## src/rtl/sp_ram_pkg.sv

```systemverilog
// Shared constants for the single-port RAM arbiter: FSM encoding and requester count.
package sp_ram_pkg;

   // FSM encoding kept as plain constants so older code can compare against them directly
   localparam logic [0:0] ST_INIT  = 1'b0;   // zero sweep in progress
   localparam logic [0:0] ST_SERVE = 1'b1;   // arbitrating requesters

   localparam int NUM_REQ = 2;

endpackage

```

## src/rtl/sp_ram_rr_pick.sv

```systemverilog
// Two-way round-robin pick: a lone requester always wins; on a tie the
// requester that was not granted most recently wins.
module sp_ram_rr_pick
   import sp_ram_pkg::*;
(
   input  logic [NUM_REQ-1:0] valid,
   input  logic               last,    // index of the most recent grant
   output logic [NUM_REQ-1:0] grant
);

   // one-hot grant, or zero when nobody asks
   always_comb begin
      grant = '0;
      if (valid == 2'b11)
         grant = last ? 2'b01 : 2'b10;
      else
         grant = valid;
   end

endmodule

```

## src/rtl/sp_ram_arbiter.sv

```systemverilog
// Arbitrates two requesters onto one external single-port RAM. After reset
// (or a flush) the whole RAM is written to zero before any request is served.
module sp_ram_arbiter
   import sp_ram_pkg::*;
#(
   parameter int RAM_ADDR_WIDTH = 10,
   parameter int RAM_DATA_WIDTH = 16
) (
   input  logic                      clk,
   input  logic                      reset,
   input  logic                      flush,
   input  logic                      req0_valid,
   output logic                      req0_ready,
   input  logic                      req0_wen,
   input  logic [RAM_ADDR_WIDTH-1:0] req0_addr,
   input  logic [RAM_DATA_WIDTH-1:0] req0_wdata,
   input  logic                      req1_valid,
   output logic                      req1_ready,
   input  logic                      req1_wen,
   input  logic [RAM_ADDR_WIDTH-1:0] req1_addr,
   input  logic [RAM_DATA_WIDTH-1:0] req1_wdata,
   output logic                      resp0_valid,
   output logic [RAM_DATA_WIDTH-1:0] resp0_rdata,
   output logic                      resp1_valid,
   output logic [RAM_DATA_WIDTH-1:0] resp1_rdata,
   output logic                      ram_en,
   output logic                      ram_wen,
   output logic [RAM_ADDR_WIDTH-1:0] ram_addr,
   output logic [RAM_DATA_WIDTH-1:0] ram_din,
   input  logic [RAM_DATA_WIDTH-1:0] ram_dout,
   output logic                      init_done
);

   logic [0:0]                state;
   logic [RAM_ADDR_WIDTH-1:0] cnt;       // sweep address
   logic                      last;      // index of the most recent grant
   logic [NUM_REQ-1:0]        rd_pend;   // read accepted last cycle, per requester
   logic [NUM_REQ-1:0]        valid;
   logic [NUM_REQ-1:0]        pick;
   logic [NUM_REQ-1:0]        grant;
   logic                      serve;

   assign serve = (state == ST_SERVE);
   assign valid = {req1_valid, req0_valid};

   sp_ram_rr_pick u_pick (
      .valid (valid),
      .last  (last),
      .grant (pick)
   );

   // flush wins over any request in the same cycle; nothing is granted during the sweep
   assign grant      = (serve && !flush) ? pick : '0;
   assign req0_ready = grant[0];
   assign req1_ready = grant[1];
   assign init_done  = serve;

   // RAM port mux: sweep writes zeros, otherwise forward the granted requester or stay idle
   always_comb begin
      ram_en   = 1'b0;
      ram_wen  = 1'b0;
      ram_addr = '0;
      ram_din  = '0;
      if (!serve) begin
         ram_en   = 1'b1;
         ram_wen  = 1'b1;
         ram_addr = cnt;
      end else if (grant[0]) begin
         ram_en   = 1'b1;
         ram_wen  = req0_wen;
         ram_addr = req0_addr;
         ram_din  = req0_wdata;
      end else if (grant[1]) begin
         ram_en   = 1'b1;
         ram_wen  = req1_wen;
         ram_addr = req1_addr;
         ram_din  = req1_wdata;
      end
   end

   // RAM output is registered, so read data belongs to whoever was granted a read last cycle
   assign resp0_valid = rd_pend[0];
   assign resp1_valid = rd_pend[1];
   assign resp0_rdata = rd_pend[0] ? ram_dout : '0;
   assign resp1_rdata = rd_pend[1] ? ram_dout : '0;

   // FSM, sweep counter, round-robin history and pending-read flags
   always_ff @(posedge clk) begin
      if (reset) begin
         state   <= ST_INIT;
         cnt     <= '0;
         last    <= 1'b1;
         rd_pend <= '0;
      end else begin
         // a read issued just before a flush still gets its response
         rd_pend <= grant & ~{req1_wen, req0_wen};
         if (!serve) begin
            cnt <= cnt + 1'b1;
            if (&cnt) begin
               state <= ST_SERVE;
               cnt   <= '0;
            end
         end else if (flush) begin
            state <= ST_INIT;
            cnt   <= '0;
         end else if (|grant) begin
            last <= grant[1];
         end
      end
   end

endmodule

```

## config.mk

```make
export PLATFORM = ihp-sg13g2
export DESIGN_NAME = sp_ram_arbiter
export DESIGN_NICKNAME = d
export VERILOG_FILES = /design/src/rtl/sp_ram_pkg.sv /design/src/rtl/sp_ram_rr_pick.sv /design/src/rtl/sp_ram_arbiter.sv
export SDC_FILE = /design/constraint.sdc
export NUM_CORES = 1
export LEC_CHECK = 0
export BUFFER_PORTS_ARGS = -buffer_cell sg13g2_buf_2
export CAP_MARGIN = 20
export CORE_MARGIN = 20
export CORE_UTILIZATION = 43
export CTS_CLUSTER_DIAMETER = 40
export DETAILED_ROUTE_END_ITERATION = 12
export PLACE_DENSITY_LB_ADDON = 0.3
export SYNTH_ARGS = -nofsm -noshare
export SYNTH_HDL_FRONTEND = slang
export SYNTH_HIERARCHICAL = 1
export SYNTH_SLANG_ARGS = --single-unit
```

## constraint.sdc

```tcl
create_clock -name clk -period 1.9 [get_ports clk]
set_clock_uncertainty 0.15 [all_clocks]
set_input_delay 0.38 -clock clk [delete_from_list [all_inputs] [get_ports clk]]
set_output_delay 0.38 -clock clk [all_outputs]
set_load 0.05 [all_outputs]
```

## After elaboration in Yosys (flattened, before gate mapping)

Cells that the tools add are included.

- Add/subtract/negate cells: 1
- Reductions and logical operators: 5
- Muxes and demuxes: 23
- Bitwise logic cells: 3
- Eq/ne operators: 2

Operator list:

| kind | count |
|---|---|
| 16-bit 2-to-1 mux | 5 |
| 10-bit 2-to-1 mux | 6 |
| 10-bit by 1-bit adder with 10-bit output, second input constant | 1 |
| 10-bit AND reduction | 1 |
| 1-bit 2-to-1 mux | 9 |
| 2-bit 2-to-1 mux | 3 |
| 3-bit AND reduction | 1 |
| 2-bit bitwise AND | 1 |
| 2-bit equality test, second input constant | 1 |
| 2-bit != test, second input constant | 1 |
| 2-bit inverter | 1 |
| 2-bit OR reduction | 1 |
| 1-bit logical AND | 1 |
| 1-bit logical NOT | 1 |
| 1-bit inverter | 1 |

- Register bits after elaboration: 14
- Output and inout bits: 65
- Input bits: 75

## Logic depth before layout (Yosys ltp)

Gate-level depths: netlist of the first run.

- Depth after elaboration: 6
- Mapped depth: 7

## Cells and area by module

Netlist of the first run, hierarchy kept.

By module, submodules not included:

| module | cells an instance | times used | seq. area each (sq um) | area each (sq um) |
|---|---|---|---|---|
| sp_ram_arbiter | 200 | 1 | 685.8 | 2387.4 |
| sp_ram_rr_pick | 4 | 1 | 0.0 | 32.7 |

## Worst setup path before layout of the first run

OpenSTA, ideal clock, no wires.

- Kind: register to output
- Start point: register state, in the netlist init_done
- End point: output ram_addr[0]
- Stages on the path, launching flop included: 8
- Setup slack: -32 ps
- Path buffers: 3
- Arrival: 1402 ps
- Cells stage by stage: dfrbpq_1 > buf_8 > nor2b_2 > nand2_2 > or2_1 > buf_8 > buf_16 > o21ai_1

- Cells in the longest elaborated chain, start to end: 5

RTL lines:

| what | line | RTL |
|---|---|---|
| start: declaration | sp_ram_arbiter.sv:34 | `logic [0:0] state;` |
| start signal: assignment | sp_ram_arbiter.sv:90 | `state <= ST_INIT;` |
| start signal: assignment | sp_ram_arbiter.sv:100 | `state <= ST_SERVE;` |
| start signal: assignment | sp_ram_arbiter.sv:104 | `state <= ST_INIT;` |
| 1-bit logical AND | sp_ram_arbiter.sv:53 | `assign grant = (serve && !flush) ? pick : '0;` |
| 2-bit 2-to-1 mux | sp_ram_arbiter.sv:53 |  |
| 10-bit 2-to-1 mux | sp_ram_arbiter.sv:73 | `end else if (grant[1]) begin` |
| 10-bit 2-to-1 mux | sp_ram_arbiter.sv:68 | `end else if (grant[0]) begin` |
| 10-bit 2-to-1 mux * | sp_ram_arbiter.sv:64 | `if (!serve) begin` |
| end: declaration | sp_ram_arbiter.sv:28 | `output logic [RAM_ADDR_WIDTH-1:0] ram_addr,` |

Mark *: on every way between the ends. The rest lies on a longest branch, timed or not.

## Worst setup path after layout of the first run

- Start point: input req1_valid
- End point: output ram_addr[7]

- Cells in the longest elaborated chain, start to end: 6

RTL lines:

| what | line | RTL |
|---|---|---|
| start: declaration | sp_ram_arbiter.sv:17 | `input logic req1_valid,` |
| 2-bit equality test | sp_ram_rr_pick.sv:14 | `if (valid == 2'b11)` |
| 2-bit 2-to-1 mux * | sp_ram_rr_pick.sv:14 |  |
| named net pick[1] | sp_ram_arbiter.sv:39 | `logic [NUM_REQ-1:0] pick;` |
| 2-bit 2-to-1 mux * | sp_ram_arbiter.sv:53 |  |
| 10-bit 2-to-1 mux * | sp_ram_arbiter.sv:73 |  |
| 10-bit 2-to-1 mux * | sp_ram_arbiter.sv:68 |  |
| 10-bit 2-to-1 mux * | sp_ram_arbiter.sv:64 |  |

Mark *: on every way through the listed nets, which the timed path passes. The rest lies on a longest branch.

==> metrics.txt, run 1 <==
status complete, no violations; Rows 19; Pleak 123 nW; Final #Nets 442; Critical Path, Cell by Cell buf_2, inv_1, a21oi_1, nand2_2, or2_2, buf_2, o21ai_1, buf_2; Util after Layout 70.2%; Routed WL 8250 µm; synthesized cell area 2420 µm²; CP endpoint kind output pin; fin. max-slew vios 0; Yosys cell types 26; Ports 140; unrepaired setup endpoints after global routing no; Synth Instances 204; die area 13200 µm²; Crit path required time 1.37 ns; Least-Margin Pin Slew 0.262 ns; GRT Total Usage 7.96%; Syn Area/Cell 11.9 µm²; Well Taps 0; via/cell ratio 4.81; YS warnings 4; Final Cycle Share 95.9%; crit path time final 1.82 ns; CP Max Fanout 8; sum of negative setup slack 0 ns; CP max stage cell or2_2; Max Clock Freq 549 MHz; WP data arrival 1.29 ns; Die Span Y 115 µm; CTS Buf Count 3; setup violators final 0; share of cells above drive strength 1 41.0%; final instance area 3750 µm²; DRC viols 0; routability cong. 0.518; initial antenna violation count 0; global route overflow 0; pwr/cell area 164 nW/µm²; final hold violation count 0; max-fanout violation count 0; sequential share of the synthesized area 28.3%; Clock Latency Late Sink 0.18 ns; first-pass GRT wire length 11500 µm; Pre-antenna DRT Iters 4; DPL Wire Length 7320 µm; min-delay worst type register to register; clk slew on worst S/H paths 0.05 ns; Detailed Route Iter0 Violations 117; flops & latches, synth 14; Die W 115 µm; Crit path top cell by count buf_2; CTS tree built; delay of the slowest critical-path stage 0.19 ns; Max-Cap Viols 0; area share of the largest cell type after synthesis 28.3%; placed cell area 3690 µm²; max_slew headroom 89.5%; CTS sink count 14; starting density of the core 45.3%; CTS root buf buf_4; VDD IR max 2.31 mV; hold buffers post-CTS 0; H-tree Lvls 1; Worst setup SP type input port; Routed Antenna Nets 0; DR WL/cell 22.5 µm; post-synth top area cell dfrbpq_1; Setup Crit Path Kind input port to output pin; CTS Buffer Depth 2; via count 1762; core area 5340 µm²; largest net degree at the start of global routing 9; PortBufs 139; # Post-CTS Setup Buffers 0; fillers 289; Syn-to-layout area delta 54.9%; vias in the first global route 1652; largest cells by area after synthesis dfrbpq_1 28%, and2_1 13%, o21ai_1 12%; ant diodes 0
## worst paths after layout
| path | slack [ns] | startpoint | to | depth (start not counted) |
|---|---|---|---|---|
| worst min-delay path | 0.18 | cnt[4] | cnt[4] | 2 |
| worst max register to register | 0.66 | cnt[1] | init_done | 4 |
| worst min register to register | 0.18 | cnt[4] | cnt[4] | 2 |
| worst max-delay path | 0.08 | req1_valid | ram_addr[7] | 8 |
## kinds of logic (layout without fill, tap and decap cells)
group / after synthesis / in the layout / synth area share, %
AND/OR/NAND/NOR: 89 / 89 / 32.1
AO/OA/AOI/OAI: 53 / 53 / 20.9
buffers and inverters: 45 / 194 / 16.9
flip-flops: 14 / 14 / 28.3
multiplexers: 2 / 2 / 1.50
other: 1 / 14 / 0.300
## worst max-delay path: cells and delay by family
kind	cells	cell delay [ns]
AO/OA/AOI/OAI	2	0.24
AND/OR/NAND/NOR	2	0.27
buffers and inverters	4	0.40
## sequential cells by signal, summed over array words and instances (netlist names)
signal / count
cnt: 10
rd_pend: 2
init_done: 1
last: 1
## cell usage after synthesis
| cell type | number |
|---|---|
| inv_4 | 1 |
| nand4_1 | 1 |
| nand3_1 | 3 |
| or3_1 | 2 |
| nor2_1 | 9 |
| nor4_1 | 2 |
| nand2_2 | 1 |
| o21ai_1 | 33 |
| buf_8 | 4 |
| nand2_1 | 22 |
| a21oi_1 | 10 |
| buf_16 | 2 |
| mux2_1 | 2 |
| and2_1 | 35 |
| tiehi | 1 |
| inv_1 | 35 |
| a22oi_1 | 8 |
| nor3_1 | 3 |
| nor2b_1 | 2 |
| a221oi_1 | 2 |
| buf_1 | 3 |
| or2_1 | 2 |
| nor2b_2 | 1 |
| dfrbpq_1 | 14 |
| nand2b_1 | 4 |
| nand3b_1 | 2 |
## layer usage
metal | wire length [µm] | global-route usage (%) | up-vias
Metal1 | - | - | 979
Metal2 | 4280 | 20.0 | 767
Metal3 | 3920 | 12.7 | 16
Metal4 | 45 | 0 | 0
Metal5 | 0 | 0 | -
## where the power goes
group          switching (W)  internal (W)  total [W]
clock network      0.0000621     0.0000642   0.000126
logic              0.0000387     0.0000486  0.0000873
registers         0.00000337      0.000398   0.000402
## stage by stage
stage / instances / hold slack [ns] / setup slack (ns) / total power, W
6_report: 366 / 0.177 / 0.0780 / 0.000615
3_3_place_gp: 362 / 0.161 / 0.0800 / 0.000491
2_1_floorplan: 217 / 0.128 / 0.0584 / 0.000434
3_5_place_dp: 362 / 0.165 / 0.0435 / 0.000494
4_1_cts: 366 / 0.176 / 0.0417 / 0.000618
5_1_grt: 366 / 0.172 / 0.00519 / 0.000639
## area by class of cell
| cell class | instances | area, µm² | share of cell area [%] |
|---|---|---|---|
| clock buffers | 4 | 50.8 | 1.36 |
| flip-flops and latches | 14 | 688 | 18.3 |
| inverters | 36 | 201 | 5.37 |
| repair buffers | 154 | 1390 | 37.0 |
| tie cells | 14 | 102 | 2.71 |
| multi-input cells | 144 | 1320 | 35.2 |
## layout by cell type (no fill, tap or decap), types with 2 or more instances in the layout
cell type / Yosys / layout
a21oi_1: 10 / 10
a221oi_1: 2 / 2
a22oi_1: 8 / 8
and2_1: 35 / 35
buf_1: 3 / 13
buf_2: 0 / 140
buf_4: 0 / 5
dfrbpq_1: 14 / 13
inv_1: 35 / 35
mux2_1: 2 / 2
nand2_1: 22 / 22
nand2b_1: 4 / 4
nand3_1: 3 / 3
nand3b_1: 2 / 2
nor2_1: 9 / 9
nor2b_1: 2 / 2
nor3_1: 3 / 3
nor4_1: 2 / 2
o21ai_1: 33 / 33
or3_1: 2 / 2
tiehi: 1 / 14
## what timing repair did
action / in CTS / in global routing
endpoints found under the hold margin: 0 / 0
setup endpoints to repair: 0 / 12
gates resized for setup: 0 / 3
Note: power is estimated with default switching activity, not from simulation.
==> inputs of run 2 (changes only) <==
CORE_UTILIZATION = 44   (was 43)
CTS_BUF_LIST = sg13g2_buf_8   (was not set)
==> run 2 against run 1 <==
Effect of this change:
- non-clock buffer count up 1
- register-to-register slack about the same
- critical path depth unchanged
- clock power up 50%
- maximum frequency up 0.90%
- flip-flop and latch count unchanged
- largest power group unchanged
- power up 11%
- highest routed layer unchanged
- cell area up 0.97%
- combinational power about the same
- wire length up 4.9%
- hold slack worse by 0.014 ns
- critical endpoint is now ram_wen
==> metrics.txt, run 2 (synthesis results as in run 1) <==
Critical Path, Cell by Cell buf_2, inv_1, a21oi_1, nand2_2, or2_2, buf_2, o21ai_1, buf_4; WHS Path Cells 2 (unchanged); Clock Latency Late Sink 0.13 ns (-0.05 ns); Max-Cap Viols 0 (unchanged); fin. max-slew vios 0 (unchanged); DP Cell Count 363 (+0.28%); DR WL/cell 23.6 µm (+4.6%); delay of the slowest critical-path stage 0.19 ns (about the same); R2R Path End init_done; hold path startpoint cnt[4]; worst reg-to-reg path cell count 5 (+1); die area 13000 µm² (-1.5%); crit path time final 1.81 ns (-0.0163 ns); Metal2 Wirelength 4540 µm (+6.0%); Well Taps 0 (unchanged); unrepaired setup endpoints after global routing no; CTS Buffer Depth 2 (unchanged); VDD IR max 2.74 mV (+18%); CTS tree built; starting density of the core 48.1% (+2.8 points); Least-Margin Pin Slew 0.255 ns (-0.00744 ns); Syn-to-layout area delta 56.4%; via count 1811 (+2.8%); Util after Layout 75.3% (+5.1 points); setup violators final 0 (unchanged); Final Cycle Share 95.0% (-0.86 points); Top reg by flops cnt; vias in the first global route 1660 (+0.48%); CTS Buf Count 3 (unchanged); sum of negative setup slack 0 ns (unchanged); Crit path top cell by count buf_2; routability cong. 0.505 (-2.5%); reg-to-reg slack, setup 0.67 ns (about the same); pwr/cell area 180 nW/µm² (+9.5%); Max Clock Freq 554 MHz (+0.90%); Rows 18 (-1); share of cells above drive strength 1 40.6% (-0.38 points); Worst setup SP type input port; CTS sink count 14 (unchanged); core area 5030 µm² (-5.9%); Routed Antenna Nets 0 (unchanged); final hold violation count 0 (unchanged); DPL Wire Length 7680 µm (+4.9%); Pleak 101 nW (-18%); CP endpoint kind output pin; Die Span Y 114 µm (-0.74%); status complete, no violations; WP data arrival 1.28 ns (about the same); CP Launch Point req1_valid; Final #Nets 443 (+0.23%); Top Registers cnt (10), rd_pend (2); CP Max Fanout 7 (-1); DRC viols 0 (unchanged); Ports 140 (unchanged); max_slew headroom 89.8% (+0.30 points); max-fanout violation count 0 (unchanged); via/cell ratio 4.93 (+2.5%); Setup Crit Path Kind input port to output pin; Reg-to-Reg Start init_done; min-delay worst type register to register; Die W 114 µm (-0.74%); number of flip-flops in the largest register 10 (unchanged); largest net degree at the start of global routing 9 (unchanged); global route overflow 0 (unchanged); final cell count without fillers 367 (+0.27%); Detailed Route Iter0 Violations 67 (-43%); GRT Total Usage 8.46% (+0.50 points); Metal4 wire length 148 µm (+230%); Hold Path End cnt[4]; commonest cells after routing, fill and taps aside 138 x buf_2, 36 x inv_1, 35 x and2_1; clk slew on worst S/H paths 0.03 ns (-0.02 ns); Crit path required time 1.37 ns (about the same); initial antenna violation count 0 (unchanged); PortBufs 139 (unchanged); DR WL Metal3 3960 µm (+1.2%); first-pass GRT wire length 11900 µm (+3.6%); H-tree Lvls 1 (unchanged); ant diodes 0 (unchanged); CTS root buf buf_8; hold buffers post-CTS 0 (unchanged); Pre-antenna DRT Iters 4 (unchanged); commonest non-fill, non-tap cell in the layout buf_2; Routed WL 8660 µm (+4.9%); CP max stage cell or2_2
## run 2: cell types whose count changed in the layout (fill, tap and decap cells not counted)
| cell | before | now |
|---|---|---|
| buf_1 | 13 | 14 |
| buf_4 | 5 | 3 |
| buf_8 | 0 | 3 |
| inv_1 | 35 | 36 |
| buf_2 | 140 | 138 |
## run 2: stage by stage
stage	hold slack, ns	area, µm²	power [W]	worst slack [ns]
after floorplan	0.128	2520	0.000434	0.0584
after global placement	0.159	3690	0.000491	0.106
after detailed placement	0.159	3690	0.000493	0.0495
after CTS	0.167	3760	0.000682	0.0447
after global routing	0.194	3780	0.000703	0.00386
final	0.163	3780	0.000680	0.0943
## run 2: layout make-up
| cell class | instances | area (µm²) |
|---|---|---|
| Inverter | 36 | 201 |
| Fill cell | 273 | 1240 |
| Tie cell | 14 | 102 |
| Sequential cell | 14 | 688 |
| Clock inverter | 1 | 5.44 |
| Multi-Input combinational cell | 144 | 1320 |
| Timing Repair Buffer | 155 | 1400 |
| Clock buffer | 3 | 70.8 |
## run 2: power breakdown
| part | switching (W) | internal, W |
|---|---|---|
| Clock | 0.0000709 | 0.000118 |
| Sequential | 0.00000317 | 0.000400 |
| Combinational | 0.0000388 | 0.0000486 |
## run 2: worst max-delay path by stage
stage | end | slack (ns)
final | ram_wen | 0.09
after global routing | ram_wen | 0.004
after CTS | ram_addr[6] | 0.04
after detailed placement | ram_addr[6] | 0.05
after global placement | ram_din[13] | 0.11
after floorplan | ram_addr[0] | 0.06
## run 2: critical path, delay by kind of cell
family | cells | cell delay, ns
AO/OA/AOI/OAI | 2 | 0.24
buffers and inverters | 4 | 0.39
AND/OR/NAND/NOR | 2 | 0.28
## run 2: per-layer routing
| metal | part of all wire [%] | GRT usage (%) | vias to the layer above |
|---|---|---|---|
| Metal1 | - | - | 981 |
| Metal2 | 52 | 21.4 | 801 |
| Metal3 | 46 | 13.4 | 29 |
| Metal5 | 0 | 0 | - |
| Metal4 | 1.7 | 0 | 0 |
## run 2: timing repair
action,4_1_cts,5_1_grt
setup endpoints to repair,0,10
resized for setup,0,5
setup buffers,0,0
==> inputs of run 3 (changes only) <==
RECOVER_POWER = 100   (was not set)
==> run 3 against run 2 <==
Effect of this change:
- sequential power hardly changed
- global-route usage stayed put
- first-iteration DRC count is 10% lower
- critical endpoint unchanged
- largest cell class is now multi-input combinational cells
- largest power group unchanged
==> metrics.txt, run 3 (synthesis results as in run 1) <==
Sequential Power Share 59.3% (about the same); CTS Buffer Depth 2 (unchanged); Final #Nets 443 (unchanged); Die W 114 µm (unchanged); PortBufs 139 (unchanged); number of flip-flops in the largest register 10 (unchanged); Routed WL 8630 µm (-0.29%); DRC viols 0 (unchanged); sum of negative setup slack 0 ns (unchanged); Top Registers cnt (10), rd_pend (2); Syn-to-layout area delta 52.8%; starting density of the core 48.1% (unchanged); Pint 0.000567 W (about the same); pwr/cell area 184 nW/µm² (+2.3%); Ports 140 (unchanged); VDD IR max 2.96 mV (+8.0%); DR WL/cell 23.5 µm (-0.29%); CP endpoint kind output pin; status complete, no violations; via/cell ratio 4.98 (+0.83%); Switching Share 16.6% (+0.018 points); max-fanout violation count 0 (unchanged); final hold violation count 0 (unchanged); WHS Path Cells 2 (unchanged); die area 13000 µm² (unchanged); # Post-CTS Setup Buffers 0 (unchanged); share of cells above drive strength 1 29.4% (-11 points); commonest non-fill, non-tap cell in the layout buf_2; post-cts resize count 0 (unchanged); Rows 18 (unchanged); CTS sink count 14 (unchanged); Max-Cap Viols 0 (unchanged); R2R Path End init_done; unrepaired setup endpoints after global routing no; DPL Wire Length 7680 µm (unchanged); Comb power frac 12.9% (about the same); Setup Crit Path Kind input port to output pin; CP Max Fanout 7 (unchanged); Hold Path End cnt[4]; Detailed Route Iter0 Violations 60 (-10%); Final Power 0.000680 W (about the same); setup violators final 0 (unchanged); Well Taps 0 (unchanged); ant diodes 0 (unchanged); Crit path top cell by count buf_2; Critical Path, Cell by Cell buf_2, inv_1, a21oi_1, nand2_2, or2_2, buf_2, o21ai_1, buf_4; largest net degree at the start of global routing 9 (unchanged); routability cong. 0.505 (unchanged); Max Clock Freq 552 MHz (-0.27%); Final Cycle Share 95.3% (+0.26 points); Die Span Y 114 µm (unchanged); CTS tree built; Pleak 99.0 nW (-2.3%); delay of the slowest critical-path stage 0.19 ns (about the same); WP data arrival 1.28 ns (about the same); global route overflow 0 (unchanged); CP Launch Point req1_valid; Reg-to-Reg Start init_done; Least-Margin Pin Slew 0.255 ns (+0.00000334 ns); crit path time final 1.81 ns (+0.00492 ns); first-pass GRT wire length 11900 µm (unchanged); worst reg-to-reg path cell count 5 (unchanged); min-delay worst type register to register; vias in the first global route 1660 (unchanged); core area 5030 µm² (unchanged); Crit path required time 1.37 ns (about the same); reg-to-reg slack, setup 0.65 ns (-0.02 ns); initial antenna violation count 0 (unchanged); P_sw 0.000113 W (+0.11%); Top reg by flops cnt; commonest cells after routing, fill and taps aside 100 x buf_2, 54 x buf_1, 36 x inv_1; CP max stage cell or2_2; GRT Total Usage 8.46% (unchanged); Routed Antenna Nets 0 (unchanged); CTS root buf buf_8; clk slew on worst S/H paths 0.03 ns (about the same); Worst setup SP type input port; via count 1826 (+0.83%); Pre-antenna DRT Iters 4 (unchanged); max_slew headroom 89.8% (about the same); H-tree Lvls 1 (unchanged); CTS Buf Count 3 (unchanged); fin. max-slew vios 0 (unchanged); Clock Latency Late Sink 0.13 ns (about the same); Clk pwr share 27.8% (about the same); hold buffers post-CTS 0 (unchanged); hold path startpoint cnt[4]
-- run 3: cell count changes in the layout (fill, tap and decap cells not counted) --
cell and delta:
buf_1 +40, buf_2 -38, buf_4 -2, dfrbpq_1 +1, dfrbpq_2 -1
-- run 3: cell type report --
| class | count | area, µm² |
|---|---|---|
| sequential | 14 | 686 |
| timing repair buffer | 155 | 1310 |
| multi-input combinational | 144 | 1320 |
| inverter | 36 | 201 |
| clock buffer | 3 | 70.8 |
| clock inverter | 1 | 5.44 |
| tie | 14 | 102 |
| fill | 305 | 1330 |
-- run 3: power by group through the flow --
stage / clock network [W] / registers (W) / logic, W
after floorplan: 0 / 0.000406 / 0.0000276
after global placement: 0 / 0.000407 / 0.0000839
after detailed placement: 0 / 0.000407 / 0.0000862
after CTS: 0.000193 / 0.000403 / 0.0000865
after global routing: 0.000205 / 0.000403 / 0.0000946
final: 0.000189 / 0.000403 / 0.0000874
-- run 3: critical path, delay by kind of cell --
| kind | cells | cell delay, ns |
|---|---|---|
| AOI/OAI and AO/OA | 2 | 0.25 |
| buffers and inverters | 4 | 0.38 |
| and+or+nand+nor | 2 | 0.28 |
-- run 3: worst max-delay path by stage --
stage	end	cells after the start
2_1_floorplan	ram_addr[0]	7
3_3_place_gp	ram_din[13]	8
3_5_place_dp	ram_addr[6]	8
4_1_cts	ram_addr[6]	8
5_1_grt	ram_wen	8
6_report	ram_wen	8
-- run 3: per-stage QoR --
| step | utilization (%) | hold slack (ns) | cell area, µm² | setup WS, ns | std cells |
|---|---|---|---|---|---|
| finish | 73.6 | 0.164 | 3700 | 0.0894 | 367 |
| global route | 73.6 | 0.194 | 3700 | 0.00386 | 367 |
| CTS | 74.9 | 0.167 | 3760 | 0.0447 | 367 |
| detailed placement | 73.3 | 0.159 | 3690 | 0.0495 | 363 |
| global placement | 73.3 | 0.159 | 3690 | 0.106 | 363 |
| floorplan | - | 0.128 | 2520 | 0.0584 | 217 |
-- run 3: routing by layer --
layer	global-route usage, %	vias up	routed length [µm]
Metal1	-	977	-
Metal2	21.4	816	4620
Metal3	13.4	33	3910
Metal4	0	0	101
Metal5	0	-	0
